$ cat config.mk
export PLATFORM = ihp-sg13g2
export DESIGN_NAME = fir_out_formatter_flat
export DESIGN_NICKNAME = d
export VERILOG_FILES = /design/src/rtl/fir_pkg.sv /design/src/rtl/fir_out_formatter_if.sv /design/src/rtl/fir_out_fifo.sv /design/src/rtl/fir_out_formatter.sv /design/src/flat_wrapper.sv
export SDC_FILE = /design/constraint.sdc
export NUM_CORES = 1
export LEC_CHECK = 0
export ABC_AREA = 1
export BUFFER_PORTS_ARGS = -buffer_cell sg13g2_buf_2
export CELL_PAD_IN_SITES_DETAIL_PLACEMENT = 0
export CELL_PAD_IN_SITES_GLOBAL_PLACEMENT = 1
export CORE_ASPECT_RATIO = 0.9
export CORE_UTILIZATION = 48
export DETAILED_ROUTE_END_ITERATION = 12
export PLACE_DENSITY = 0.91
export SKIP_CTS_REPAIR_TIMING = 1
export SYNTH_ARGS = -nofsm -noshare
export SYNTH_HDL_FRONTEND = slang
export SYNTH_SLANG_ARGS = --single-unit
$ cat constraint.sdc
create_clock -name clk -period 4.15 [get_ports clk]
set_input_delay 0.2075 -clock clk [delete_from_list [all_inputs] [get_ports clk]]
set_output_delay 0.2075 -clock clk [all_outputs]
set_load 0.03 [all_outputs]
$ cat src/rtl/fir_pkg.sv
// Shared constants and sample type for the FIR datapath and its output formatter.
package fir_pkg;

    localparam int FIR_IN_WIDTH  = 16;
    localparam int FIR_OUT_WIDTH = 38;
    localparam int FMT_OUT_WIDTH = 16;
    localparam int FMT_SHIFT     = 15;

    typedef logic signed [FMT_OUT_WIDTH-1:0] sample_t;

endpackage

$ cat src/rtl/fir_out_formatter_if.sv
// Stream/status bundle between the FIR output formatter and its neighbours.
// master: the side driving FIR results in and consuming samples out.
// slave:  the formatter itself.
interface fir_out_formatter_if
    import fir_pkg::*;
#(
    parameter int IN_WIDTH  = FIR_OUT_WIDTH,
    parameter int OUT_WIDTH = FMT_OUT_WIDTH,
    parameter int DEPTH     = 4
) ();

    logic                        in_valid;
    logic signed [IN_WIDTH-1:0]  in_data;
    logic                        out_valid;
    logic signed [OUT_WIDTH-1:0] out_data;
    logic                        out_ready;
    logic [$clog2(DEPTH):0]      level;
    logic                        drop_flag;
    logic                        sat_flag;
    logic                        clr_flags;

    modport master (
        output in_valid, in_data, out_ready, clr_flags,
        input  out_valid, out_data, level, drop_flag, sat_flag
    );

    modport slave (
        input  in_valid, in_data, out_ready, clr_flags,
        output out_valid, out_data, level, drop_flag, sat_flag
    );

endinterface

$ cat src/rtl/fir_out_fifo.sv
// Small synchronous FIFO for formatted samples. Full/empty come from the
// occupancy counter; a push into a full FIFO is accepted when a pop frees
// the slot in the same cycle. Head entry is presented combinationally.
module fir_out_fifo
    import fir_pkg::*;
#(
    parameter int WIDTH = FMT_OUT_WIDTH,
    parameter int DEPTH = 4
) (
    input  logic                     clk,
    input  logic                     rst_n,
    input  logic                     i_push,
    input  logic [WIDTH-1:0]         i_data,
    input  logic                     i_pop,
    output logic [WIDTH-1:0]         o_data,
    output logic                     o_full,
    output logic                     o_empty,
    output logic [$clog2(DEPTH):0]   o_level
);

    localparam int AW = $clog2(DEPTH);

    logic [WIDTH-1:0] r_mem [DEPTH];
    logic [AW-1:0]    r_wr_ptr;
    logic [AW-1:0]    r_rd_ptr;
    logic [AW:0]      r_level;
    logic             w_pop;
    logic             w_push;

    assign o_full  = (r_level == (AW+1)'(DEPTH));
    assign o_empty = (r_level == '0);
    assign o_level = r_level;
    assign o_data  = r_mem[r_rd_ptr];
    assign w_pop   = i_pop && !o_empty;
    assign w_push  = i_push && (!o_full || w_pop);

    // Storage, pointers and occupancy; pointers wrap naturally modulo DEPTH.
    always_ff @(posedge clk or negedge rst_n) begin
        if (!rst_n) begin
            for (int i = 0; i < DEPTH; i++) begin
                r_mem[i] <= '0;
            end
            r_wr_ptr <= '0;
            r_rd_ptr <= '0;
            r_level  <= '0;
        end else begin
            if (w_push) begin
                r_mem[r_wr_ptr] <= i_data;
                r_wr_ptr        <= r_wr_ptr + AW'(1);
            end
            if (w_pop) begin
                r_rd_ptr <= r_rd_ptr + AW'(1);
            end
            r_level <= r_level + (AW+1)'(w_push) - (AW+1)'(w_pop);
        end
    end

endmodule

$ cat src/rtl/fir_out_formatter.sv
// FIR output formatter: round-half-up of the wide FIR result to a 16-bit
// sample, one register stage, then a small FIFO on a valid/ready stream.
// Sticky drop flag on FIFO overflow.
// Build option FIR_OUT_SAT_EN: clip out-of-range samples and raise a sticky
// sat_flag; without it the sample wraps and sat_flag is tied low.
module fir_out_formatter
    import fir_pkg::*;
#(
    parameter int IN_WIDTH  = FIR_OUT_WIDTH,
    parameter int OUT_WIDTH = FMT_OUT_WIDTH,
    parameter int SHIFT     = FMT_SHIFT,
    parameter int DEPTH     = 4
) (
    input  logic                clk,
    input  logic                rst,
    fir_out_formatter_if.slave  bus
);

    localparam int SUM_W = IN_WIDTH + 1;
    localparam int SH_W  = SUM_W - SHIFT;
    localparam logic [SUM_W-1:0] ROUND_C = SUM_W'(1) << (SHIFT - 1);

    logic signed [SUM_W-1:0]     w_sum;
    logic signed [SH_W-1:0]      w_shifted;
    logic signed [OUT_WIDTH-1:0] w_fmt;
    logic                        w_out_valid;
    logic                        w_empty;
    logic                        w_full;
    logic                        w_drop;
    logic                        w_unused;
    logic                        r_s1_valid;
    logic signed [OUT_WIDTH-1:0] r_s1_data;
    logic                        r_drop_flag;

    // One extra bit of headroom so adding the half-LSB can never overflow.
    assign w_sum     = {bus.in_data[IN_WIDTH-1], bus.in_data} + ROUND_C;
    assign w_shifted = w_sum[SUM_W-1:SHIFT];

`ifdef FIR_OUT_SAT_EN
    localparam logic signed [SH_W-1:0] SAT_MAX = SH_W'(2**(OUT_WIDTH-1) - 1);
    localparam logic signed [SH_W-1:0] SAT_MIN = SH_W'(-(2**(OUT_WIDTH-1)));

    logic w_clip;
    logic r_sat_flag;

    // Clip to the signed output range, flagging every clipped result.
    always_comb begin
        w_fmt  = w_shifted[OUT_WIDTH-1:0];
        w_clip = 1'b0;
        if (w_shifted > SAT_MAX) begin
            w_fmt  = SAT_MAX[OUT_WIDTH-1:0];
            w_clip = 1'b1;
        end else if (w_shifted < SAT_MIN) begin
            w_fmt  = SAT_MIN[OUT_WIDTH-1:0];
            w_clip = 1'b1;
        end
    end

    // Sticky saturation flag; a clear wins over a clip in the same cycle.
    always_ff @(posedge clk or negedge rst) begin
        if (!rst) begin
            r_sat_flag <= 1'b0;
        end else if (bus.clr_flags) begin
            r_sat_flag <= 1'b0;
        end else if (bus.in_valid && w_clip) begin
            r_sat_flag <= 1'b1;
        end
    end

    assign bus.sat_flag = r_sat_flag;
    assign w_unused     = ^w_sum[SHIFT-1:0];
`else
    assign w_fmt        = w_shifted[OUT_WIDTH-1:0];
    assign bus.sat_flag = 1'b0;
    assign w_unused     = ^{w_sum[SHIFT-1:0], w_shifted[SH_W-1:OUT_WIDTH]};
`endif

    // Stage-1 register: holds the formatted sample for exactly one cycle.
    always_ff @(posedge clk or negedge rst) begin
        if (!rst) begin
            r_s1_valid <= 1'b0;
            r_s1_data  <= '0;
        end else begin
            r_s1_valid <= bus.in_valid;
            if (bus.in_valid) begin
                r_s1_data <= w_fmt;
            end
        end
    end

    fir_out_fifo #(
        .WIDTH (OUT_WIDTH),
        .DEPTH (DEPTH)
    ) u_fifo (
        .clk     (clk),
        .rst_n   (rst),
        .i_push  (r_s1_valid),
        .i_data  (r_s1_data),
        .i_pop   (bus.out_ready),
        .o_data  (bus.out_data),
        .o_full  (w_full),
        .o_empty (w_empty),
        .o_level (bus.level)
    );

    assign w_out_valid   = !w_empty;
    assign bus.out_valid = w_out_valid;
    // A full FIFO still takes the write when the consumer pops the same cycle.
    assign w_drop        = r_s1_valid && w_full && !(w_out_valid && bus.out_ready);

    // Sticky drop flag; a clear wins over a drop in the same cycle.
    always_ff @(posedge clk or negedge rst) begin
        if (!rst) begin
            r_drop_flag <= 1'b0;
        end else if (bus.clr_flags) begin
            r_drop_flag <= 1'b0;
        end else if (w_drop) begin
            r_drop_flag <= 1'b1;
        end
    end

    assign bus.drop_flag = r_drop_flag;

endmodule

$ cat src/flat_wrapper.sv
// flat-port wrapper written by rule: the top's interface ports become plain ports
module fir_out_formatter_flat import fir_pkg::*;
#(
    parameter int IN_WIDTH  = FIR_OUT_WIDTH,
    parameter int OUT_WIDTH = FMT_OUT_WIDTH,
    parameter int SHIFT     = FMT_SHIFT,
    parameter int DEPTH     = 4
)
  (clk, rst, bus_in_valid, bus_in_data, bus_out_ready, bus_clr_flags, bus_out_valid, bus_out_data, bus_level, bus_drop_flag, bus_sat_flag);
  fir_out_formatter_if #(.IN_WIDTH(IN_WIDTH), .OUT_WIDTH(OUT_WIDTH), .DEPTH(DEPTH)) bus_i ();
  input  logic clk;
  input  logic rst;
  input wire logic [$bits(bus_i.in_valid)-1:0] bus_in_valid;
  input wire logic [$bits(bus_i.in_data)-1:0] bus_in_data;
  input wire logic [$bits(bus_i.out_ready)-1:0] bus_out_ready;
  input wire logic [$bits(bus_i.clr_flags)-1:0] bus_clr_flags;
  output wire logic [$bits(bus_i.out_valid)-1:0] bus_out_valid;
  output wire logic [$bits(bus_i.out_data)-1:0] bus_out_data;
  output wire logic [$bits(bus_i.level)-1:0] bus_level;
  output wire logic [$bits(bus_i.drop_flag)-1:0] bus_drop_flag;
  output wire logic [$bits(bus_i.sat_flag)-1:0] bus_sat_flag;
  assign bus_i.in_valid = bus_in_valid;
  assign bus_i.in_data = bus_in_data;
  assign bus_i.out_ready = bus_out_ready;
  assign bus_i.clr_flags = bus_clr_flags;
  assign bus_out_valid = bus_i.out_valid;
  assign bus_out_data = bus_i.out_data;
  assign bus_level = bus_i.level;
  assign bus_drop_flag = bus_i.drop_flag;
  assign bus_sat_flag = bus_i.sat_flag;
  fir_out_formatter #(.IN_WIDTH(IN_WIDTH), .OUT_WIDTH(OUT_WIDTH), .SHIFT(SHIFT), .DEPTH(DEPTH)) u_core (.clk(clk), .rst(rst), .bus(bus_i));
endmodule
==> results of run 1 <==
-- flip-flops by register name (all words and copies together), names as in the netlist --
name / flops
u_core.u_fifo.o_level: 3
u_core.u_fifo.r_wr_ptr: 2
u_core.r_s1_data: 16
u_core.u_fifo.r_mem: 64
u_core.bus.drop_flag: 1
u_core.r_s1_valid: 1
u_core.u_fifo.r_rd_ptr: 2
-- area by class of cell --
class,count,area [um^2],area share [%]
flip-flops and latches,89,4360,51.9
multi-input cells,300,2640,31.4
repair buffers,94,777,9.25
clock buffers,17,392,4.67
inverters,34,185,2.20
clock inverters,7,38.1,0.454
tie cells,1,7.26,0.0864
-- logic make-up (layout without fill, tap and decap cells) --
family,after synthesis,after routing,synth area share [%]
AND/OR/NAND/NOR,153,153,16.3
AO/OA/AOI/OAI,135,135,16.9
flip-flops,89,89,58.7
XOR/XNOR,12,12,2.35
other,1,1,0.0978
buffers and inverters,65,152,5.62
-- per-stage QoR --
step / util [%] / std cells / worst slack, ps / total power [mW]
after floorplan: - / 455 / 2710 / 2.28
after global placement: 53.6 / 516 / 2430 / 2.56
after detailed placement: 53.6 / 516 / 2380 / 2.59
after CTS: 56.5 / 540 / 2420 / 3.10
after global routing: 56.7 / 542 / 2230 / 3.25
final: 56.7 / 542 / 2400 / 3.09
-- report_power, final --
part / switching, mW / total (mW) / internal (mW)
sequential: 0.116 / 1.72 / 1.61
combinational: 0.556 / 0.852 / 0.296
clock: 0.215 / 0.511 / 0.296
-- per-layer routing --
| layer | global-route usage, % | vias to the layer above | part of all wire [%] |
|---|---|---|---|
| Metal1 | - | 1743 | - |
| Metal2 | 17.0 | 1518 | 52 |
| Metal3 | 11.6 | 35 | 47 |
| Metal4 | 0 | 0 | 1.4 |
| Metal5 | 0 | - | 0 |
-- cells in the mapped netlist, drive strengths merged, types with 2 or more instances --
| master | n |
|---|---|
| a21oi | 45 |
| a22oi | 16 |
| and2 | 2 |
| buf | 31 |
| dfrbpq | 89 |
| inv | 34 |
| nand2 | 107 |
| nand2b | 8 |
| nand3 | 13 |
| nand3b | 2 |
| nand4 | 3 |
| nor2 | 14 |
| nor3 | 3 |
| o21ai | 74 |
| xnor2 | 12 |
-- worst max-delay path by stage --
stage,to,cells after the start,slack (ps)
floorplan,u_core.r_s1_data[15],10,2710
global placement,u_core.r_s1_data[15],11,2430
detailed placement,u_core.r_s1_data[15],11,2380
CTS,u_core.u_fifo.r_mem[19],10,2420
global route,u_core.u_fifo.r_mem[20],10,2230
finish,u_core.u_fifo.r_mem[21],10,2400
-- worst max-delay path: cells and delay by family (launching register included) --
family | cells | cell delay, ps
AOI/OAI and AO/OA | 1 | 50
and+or+nand+nor | 5 | 660
buffers and inverters | 4 | 690
DFF | 1 | 210
==> results.py, run 1 <==
metrics = {
    "run_status": {
        "status": "complete, but fails checks",
        "violations": "max-fanout violations",
    },
    "sta": {
        "setup_violations": 0,
        "rsz0062_at_grt": "false",
        "fin_crit_ps": 1750,
        "setup-tns-final_ps": 0,
        "worst_pin_slew_ps": 301,
        "hold_viol_final": 0,
        "hold_ws_ps": 97.8,
        "relSlewSlack_pct": 88.0,
        "slew_violations": 0,
        "fin_skew_ps": 4.67,
        "fmax_mhz": 571,
        "fanout_violations": 1,
        "period_share_pct": 42.2,
    },
    "grt": {
        "antenna_found_initial": 0,
        "grt-ovfl-total": 0,
        "grt_pass1_vias": 3464,
        "grtUsageTotal_pct": 7.00,
        "grt_max_degree": 17,
        "grt_pass1_wl_um": 20700,
    },
    "worst_setup_path": {
        "crit_type": "flip-flop to flip-flop",
        "worstPathMaxFanout": 8,
        "rr_worst_depth": 10,
        "regToRegSetupSlack_ps": 2400,
        "crit_top_cell": "buf_1",
        "cpMaxStageDelayCell": "dfrbpq_1",
        "cp-start-kind": "flip-flop",
        "path_cells": "nor2_1 > nand3b_1 > and2_1 > nand3_1 > buf_1 > buf_1 > buf_1 > buf_1 > nand2_1 > o21ai_1",
        "required_ps": 4350,
        "critPathCaptureType": "flip-flop",
        "timing.rr.start": "u_core.u_fifo.o_level[0]",
        "regToRegEndpoint": "u_core.u_fifo.r_mem[21]",
        "crit_path_max_incr_delay_ps": 210,
        "critical_path.startpoint": "u_core.u_fifo.o_level[0]",
        "cp.arrival_ps": 1960,
    },
    "floorplanning": {
        "coreArea_um2": 14800,
        "num_rows": 30,
        "taps": 0,
        "die_y_um": 153,
        "io_pins": 65,
        "die-area_um2": 25400,
        "start_util_pct": 50.1,
        "die_w_um": 166,
    },
    "pwr": {
        "pwr_density_cell_nw_per_um2": 367,
        "ir_worst_vdd_mv": 15.0,
        "p_leak_nw": 445,
    },
    "cells_and_area": {
        "layout_commonest_cell": "nand2_1",
        "syn_to_final_growth_pct": 13.1,
        "fill_cells": 805,
        "stdcell_area_um2": 8400,
        "n_antenna_cell": 0,
        "final_cell_mix": "nand2_1 (106), dfrbpq_1 (89), o21ai_1 (74)",
        "drive_above_1_share_pct": 11.8,
        "fin_nets": 580,
    },
    "logic_synthesis": {
        "syn_area_um2": 7420,
        "yosysTopAreaCell": "dfrbpq_1",
        "synth_ff_type": "dfrbpq_1",
        "synth_nets": 498,
        "ys_seq_elements": 89,
        "yosys.area.top_type_share_pct": 58.7,
        "yosys_warnings": 1,
        "yosysSeqAreaShare_pct": 58.7,
        "postSynthAreaPerCell_um2": 16.3,
        "syn_inst": 455,
        "synthDistinctLibCells": 20,
        "synth_area_leaders": "dfrbpq_1 (59%), nand2_1 (10%), o21ai_1 (9.0%), a21oi_1 (5.5%), buf_1 (2.9%)",
    },
    "place": {
        "dp_hpwl_um": 9610,
        "port_buffers": 42,
        "place.gp.congestion": 0.490,
        "placed_area_um2": 7940,
    },
    "route": {
        "ant_nets": 0,
        "vias": 3296,
        "drc_errors": 0,
        "avgRoutedWirePerCell_um": 23.2,
        "initialDrtViolationCount": 134,
        "vias_per_cell": 6.08,
        "metal4_length_um": 178,
        "dr.pass1.iters": 4,
        "wl_um": 12600,
        "route.metal3.wl_um": 5890,
        "wl_metal2_um": 6510,
    },
    "clock_tree": {
        "htreeDepth": 4,
        "clk_latency_ps": 340,
        "cts_tree": "done",
        "cts_buffers": 17,
        "clock-root-buffer": "buf_4",
        "cts_buffer_depth": 2,
        "clkSlewWorstSetupHoldPaths_ps": 40,
        "numClockSinks": 89,
    },
    "flow_run": {
        "drv_cap": 0,
    },
    "worst_hold_path": {
        "hp-class": "input port to asynchronous set/reset pin",
    },
}
Power figures use the tool's default switching activity.
==> inputs of run 2 (changes only) <==
--- a/config.mk
+++ b/config.mk
@@ -5,14 +5,14 @@
 export SDC_FILE = /design/constraint.sdc
 export NUM_CORES = 1
 export LEC_CHECK = 0
-export ABC_AREA = 1
+export ABC_AREA = 0
 export BUFFER_PORTS_ARGS = -buffer_cell sg13g2_buf_2
 export CELL_PAD_IN_SITES_DETAIL_PLACEMENT = 0
 export CELL_PAD_IN_SITES_GLOBAL_PLACEMENT = 1
 export CORE_ASPECT_RATIO = 0.9
 export CORE_UTILIZATION = 48
 export DETAILED_ROUTE_END_ITERATION = 12
-export PLACE_DENSITY = 0.91
+export PLACE_DENSITY = 0.86
 export SKIP_CTS_REPAIR_TIMING = 1
 export SYNTH_ARGS = -nofsm -noshare
 export SYNTH_HDL_FRONTEND = slang
==> constraint.sdc (replaced) <==
create_clock -name clk -period 1.7 [get_ports clk]
set_input_delay 0.085 -clock clk [delete_from_list [all_inputs] [get_ports clk]]
set_output_delay 0.085 -clock clk [all_outputs]
set_load 0.03 [all_outputs]
==> results.py, run 2 <==
metrics = {
    "run_status": {
        "status": "complete, but fails checks",
        "violations": "max-fanout violations",
    },
    "logic_synthesis": {
        "yosysTopAreaCell": "dfrbpq_1",
        "synthDistinctLibCells": 28,
        "synth_area_leaders": "dfrbpq_1 (58%), mux2_1 (14%), mux4_1 (8.1%), xnor2_1 (3.3%), a21oi_1 (2.3%)",
        "synth_nets": 345,
        "post-synth-top-count-cell": "dfrbpq_1",
        "yosys_warnings": 1,
        "ys_top_cells_by_count": "dfrbpq_1 (89), mux2_1 (57), nor2_1 (22), a21oi_1 (19), xnor2_1 (17)",
        "synth_ff_type": "dfrbpq_1",
        "ys_seq_elements": 89,
        "syn_area_um2": 7500,
        "syn_inst": 302,
        "yosys.area.top_type_share_pct": 58.1,
        "yosysSeqAreaShare_pct": 58.1,
        "postSynthAreaPerCell_um2": 24.8,
    },
    "cells_and_area": {
        "n_antenna_cell": 0,
        "final_util_pct": 56.2,
        "largest_reg_flops": 64,
        "fill_cells": 772,
        "layout_commonest_cell": "dfrbpq_1",
        "final_cell_mix": "dfrbpq_1 (89), mux2_1 (57), buf_2 (46)",
        "fin_nets": 444,
        "syn_to_final_growth_pct": 15.4,
        "drive_above_1_share_pct": 18.5,
        "largest-register": "u_core.u_fifo.r_mem",
    },
    "place": {
        "port_buffers": 42,
        "place.gp.congestion": 0.499,
        "dp_hpwl_um": 8450,
    },
    "route": {
        "wl_um": 11600,
        "avgRoutedWirePerCell_um": 28.6,
        "initialDrtViolationCount": 103,
        "vias": 2579,
        "ant_nets": 0,
        "vias_per_cell": 6.35,
        "dr.pass1.iters": 4,
        "drc_errors": 0,
    },
    "sta": {
        "setup-tns-final_ps": 0,
        "fin_skew_ps": 4.78,
        "hold_ws_ps": 6.03,
        "relSlewSlack_pct": 84.2,
        "fanout_violations": 1,
        "hold_viol_final": 0,
        "rsz0062_at_grt": "false",
        "period_share_pct": 84.1,
        "fin_crit_ps": 1430,
        "worst_pin_slew_ps": 396,
        "slew_violations": 0,
        "setup_violations": 0,
        "fmax_mhz": 700,
    },
    "clock_tree": {
        "numClockSinks": 89,
        "cts_buffers": 17,
        "htreeDepth": 4,
        "cts_buffer_depth": 2,
        "clk_latency_ps": 330,
        "clkSlewWorstSetupHoldPaths_ps": 30,
        "clock-root-buffer": "buf_4",
        "cts_tree": "done",
    },
    "floorplanning": {
        "start_util_pct": 48.7,
        "taps": 0,
        "num_rows": 31,
        "die_y_um": 154,
        "io_pins": 65,
        "die-area_um2": 25600,
        "die_w_um": 167,
        "coreArea_um2": 15400,
    },
    "grt": {
        "antenna_found_initial": 0,
        "grt_max_degree": 17,
        "grt_pass1_wl_um": 18400,
        "grt-ovfl-total": 0,
        "grt_pass1_vias": 2811,
        "grtUsageTotal_pct": 6.36,
    },
    "worst_setup_path": {
        "cp.arrival_ps": 1640,
        "timing.rr.start": "u_core.u_fifo.o_level[0]",
        "crit_type": "flip-flop to flip-flop",
        "required_ps": 1910,
        "cp-start-kind": "flip-flop",
        "cp-endpoint": "u_core.u_fifo.r_mem[50]",
        "critPathCaptureType": "flip-flop",
        "critical_path.startpoint": "u_core.u_fifo.o_level[0]",
        "worstPathMaxFanout": 8,
        "rr_worst_depth": 5,
        "regToRegEndpoint": "u_core.u_fifo.r_mem[50]",
        "regToRegSetupSlack_ps": 270,
    },
    "worst_hold_path": {
        "hp-class": "input port to asynchronous set/reset pin",
    },
    "pwr": {
        "p_leak_nw": 486,
        "ir_worst_vdd_mv": 25.5,
        "pwr_density_cell_nw_per_um2": 920,
        "total_power_mw": 7.96,
    },
    "flow_run": {
        "drv_cap": 0,
    },
}
==> run 2: cell count changes after synthesis, moves of 6 or more <==
cell     before  now
mux4_1        0   16
nand3_1      13    7
nor3_1        0    6
buf_1        30    8
o21ai_1      74    4
nand2_1     106    5
a22oi_1      16    1
nor2_1       14   22
inv_1        34    7
mux2_2        0    7
mux2_1        0   57
a21oi_1      45   19
==> run 2: kinds of logic after synthesis <==
family                    Yosys count  synth area share (%)
muxes                              80                  23.8
buffers and inverters              24                  3.41
xor gates and xnor gates           20                  3.87
DFF                                89                  58.1
and+or+nand+nor                    64                  7.81
other                               1                0.0967
AOI/OAI and AO/OA                  24                  2.93
==> run 2: through the flow <==
step | setup WS (ps) | area (um^2) | instances
floorplan | 405 | 7500 | 302
global route | 166 | 8650 | 406
global placement | 326 | 7960 | 366
CTS | 258 | 8390 | 390
detailed placement | 277 | 7960 | 366
finish | 271 | 8650 | 406
==> run 2: layer usage <==
metal / vias to the layer above / track usage, % / wire length (um)
Metal5: - / 0 / 0
Metal4: 0 / 0 / 52
Metal3: 16 / 10.3 / 5280
Metal2: 1181 / 15.8 / 6280
Metal1: 1382 / - / -
==> run 2: worst max-delay path, stage by stage, from the launching register on <==
cell and delay, ps:
dfrbpq_1 220, or2_1 120, o21ai_1 330, nand3b_1 170, buf_1 250, mux2_1 220
==> run 2: worst min-delay path by stage <==
stage                        from                      to  slack, ps  cells after the start
finish                        rst  u_core.u_fifo.r_mem[8]          6                      1
global route                  rst  u_core.u_fifo.r_mem[8]          2                      1
CTS                 bus_clr_flags    u_core.bus.drop_flag       -150                      2
detailed placement  bus_clr_flags    u_core.bus.drop_flag        200                      2
global placement    bus_clr_flags    u_core.bus.drop_flag        200                      2
floorplan            bus_in_valid       u_core.r_s1_valid        120                      0
==> run 2: final cells by class <==
type / instances / area [um^2] / area share (%)
clock buffer: 17 / 392 / 4.53
timing repair buffer: 97 / 940 / 10.9
clock inverter: 7 / 38.1 / 0.440
inverter: 7 / 38.1 / 0.440
sequential: 89 / 4360 / 50.4
multi-input combinational: 188 / 2880 / 33.3
tie: 1 / 7.26 / 0.0839
==> run 2: power by group <==
group,internal (mW),switching [mW],total [mW]
Combinational,1.33,1.09,2.42
Sequential,3.98,0.336,4.32
Clock,0.721,0.504,1.23
==> inputs of run 3 (changes only) <==
--- a/config.mk
+++ b/config.mk
@@ -5,14 +5,14 @@
 export SDC_FILE = /design/constraint.sdc
 export NUM_CORES = 1
 export LEC_CHECK = 0
-export ABC_AREA = 0
+export ABC_AREA = 1
 export BUFFER_PORTS_ARGS = -buffer_cell sg13g2_buf_2
 export CELL_PAD_IN_SITES_DETAIL_PLACEMENT = 0
 export CELL_PAD_IN_SITES_GLOBAL_PLACEMENT = 1
 export CORE_ASPECT_RATIO = 0.9
-export CORE_UTILIZATION = 48
+export CORE_UTILIZATION = 41
 export DETAILED_ROUTE_END_ITERATION = 12
-export PLACE_DENSITY = 0.86
+export PLACE_DENSITY = 0.83
 export SKIP_CTS_REPAIR_TIMING = 1
 export SYNTH_ARGS = -nofsm -noshare
 export SYNTH_HDL_FRONTEND = slang
==> constraint.sdc (replaced) <==
create_clock -name clk -period 1.2 [get_ports clk]
set_input_delay 0.06 -clock clk [delete_from_list [all_inputs] [get_ports clk]]
set_output_delay 0.06 -clock clk [all_outputs]
set_load 0.03 [all_outputs]
==> results.py, run 3 (synthesis results as in run 1) <==
metrics = {
    "floorplanning": {
        "io_pins": 65,
        "num_rows": 33,
        "die_w_um": 177,
        "start_util_pct": 42.2,
        "die_y_um": 163,
        "die-area_um2": 28800,
        "coreArea_um2": 17600,
        "taps": 0,
    },
    "grt": {
        "antenna_found_initial": 0,
        "grt_max_degree": 17,
        "grt_pass1_vias": 3509,
        "grt-ovfl-total": 0,
        "grtUsageTotal_pct": 6.73,
        "grt_pass1_wl_um": 22000,
    },
    "worst_setup_path": {
        "crit_type": "flip-flop to flip-flop",
        "required_ps": 1340,
        "cp-start-kind": "flip-flop",
        "cp.arrival_ps": 1270,
        "worstPathMaxFanout": 7,
        "critPathCaptureType": "flip-flop",
        "regToRegSetupSlack_ps": 80,
    },
    "sta": {
        "relSlewSlack_pct": 90.1,
        "fin_crit_ps": 1120,
        "slew_violations": 0,
        "fanout_violations": 1,
        "fin_skew_ps": 2.55,
        "setup_violations": 0,
        "worst_pin_slew_ps": 249,
        "hold_viol_final": 1,
        "hold_ws_ps": -1.63,
        "period_share_pct": 93.7,
        "final.setup.worst_slack_ps": 75.5,
        "fmax_mhz": 889,
    },
    "cells_and_area": {
        "stdcell_area_um2": 9190,
        "syn_to_final_growth_pct": 23.8,
        "layout_commonest_cell": "nand2_1",
        "drive_above_1_share_pct": 17.7,
        "n_antenna_cell": 0,
        "final_cell_mix": "nand2_1 (106), dfrbpq_1 (88), o21ai_1 (74)",
        "largest_reg_flops": 64,
        "largest-register": "u_core.u_fifo.r_mem",
        "fill_cells": 978,
        "fin_nets": 608,
    },
    "place": {
        "place.gp.congestion": 0.492,
        "port_buffers": 42,
        "place_ws_ps": -60.8,
        "dp_hpwl_um": 10100,
        "placed_area_um2": 8210,
    },
    "pwr": {
        "swShare_pct": 26.9,
        "seqPwrFrac_pct": 48.8,
        "ir_worst_vdd_mv": 22.2,
        "clockPowerShare_pct": 23.7,
        "p_int_mw": 8.91,
        "pwr_density_cell_nw_per_um2": 1330,
        "p_leak_nw": 589,
        "switching_power_mw": 3.29,
        "combPwrFrac_pct": 27.4,
    },
    "run_status": {
        "status": "complete, but fails checks",
        "violations": "negative hold slack, max-fanout violations",
    },
    "worst_hold_path": {
        "hp-class": "input port to flip-flop",
    },
    "clock_tree": {
        "htreeDepth": 4,
        "cts_buffers": 17,
        "clk_latency_ps": 290,
        "clkSlewWorstSetupHoldPaths_ps": 30,
        "numClockSinks": 89,
        "clock-root-buffer": "buf_8",
        "cts_buffer_depth": 2,
        "cts_tree": "done",
    },
    "route": {
        "avgRoutedWirePerCell_um": 23.2,
        "wl_um": 13200,
        "ant_nets": 0,
        "wl_metal2_um": 6910,
        "vias_per_cell": 5.90,
        "dr.pass1.iters": 4,
        "initialDrtViolationCount": 150,
        "vias": 3365,
        "metal4_length_um": 186,
        "drc_errors": 0,
        "route.metal3.wl_um": 6130,
    },
    "flow_run": {
        "drv_cap": 0,
    },
}
==> run 3: final cells by class <==
class | count | area [um^2] | area share [%]
timing repair buffer | 122 | 1200 | 13.1
sequential | 89 | 4360 | 47.5
inverter | 34 | 189 | 2.05
clock inverter | 7 | 38.1 | 0.415
tie | 1 | 7.26 | 0.0790
clock buffer | 17 | 749 | 8.15
multi-input combinational | 300 | 2640 | 28.7
==> run 3: power groups by stage <==
stage / clock [mW] / sequential (mW) / combinational (mW)
final: 2.89 / 5.95 / 3.35
after global routing: 3.07 / 6.03 / 3.73
after CTS: 2.95 / 5.94 / 3.18
after detailed placement: 0 / 5.97 / 3.15
after global placement: 0 / 5.94 / 3.07
after floorplan: 0 / 5.91 / 2.00
==> run 3: path summary, 6_finish.rpt <==
kind                                           from                      end  cells after the start
max in group asynchronous                       rst  u_core.u_fifo.r_mem[11]                      3
min                                 bus_in_data[23]      u_core.r_s1_data[8]                      3
max reg2reg                u_core.u_fifo.o_level[1]  u_core.u_fifo.r_mem[46]                      8
min reg2reg                 u_core.u_fifo.r_mem[55]  u_core.u_fifo.r_mem[55]                      2
max                        u_core.u_fifo.o_level[1]  u_core.u_fifo.r_mem[46]                      8
min in group asynchronous                       rst      u_core.r_s1_data[2]                      1
==> run 3: metrics by stage <==
step | hold WS [ps] | TNS, ps | instances | utilization [%] | power (mW)
2_1_floorplan | 92.2 | -150 | 455 | - | 7.91
3_3_place_gp | 173 | -25.3 | 542 | 46.7 | 9.01
3_5_place_dp | 177 | -153 | 542 | 46.7 | 9.12
4_1_cts | -139 | -724 | 566 | 51.1 | 12.1
5_1_grt | 1.58 | -9.55 | 570 | 52.2 | 12.8
6_report | -1.63 | 0 | 570 | 52.2 | 12.2
==> run 3: per-layer routing <==
metal | GRT usage, % | share of wire [%]
Metal5 | 0 | 0.023
Metal3 | 10.9 | 46
Metal4 | 0 | 1.4
Metal2 | 16.7 | 52
==> run 3: worst max-delay path, stage by stage (launching register included) <==
cell,delay (ps)
dfrbpq_1,170
nor2_1,100
nand3b_1,140
and2_2,140
nand3_1,80
buf_8,100
buf_1,110
nand2_1,70
o21ai_1,70
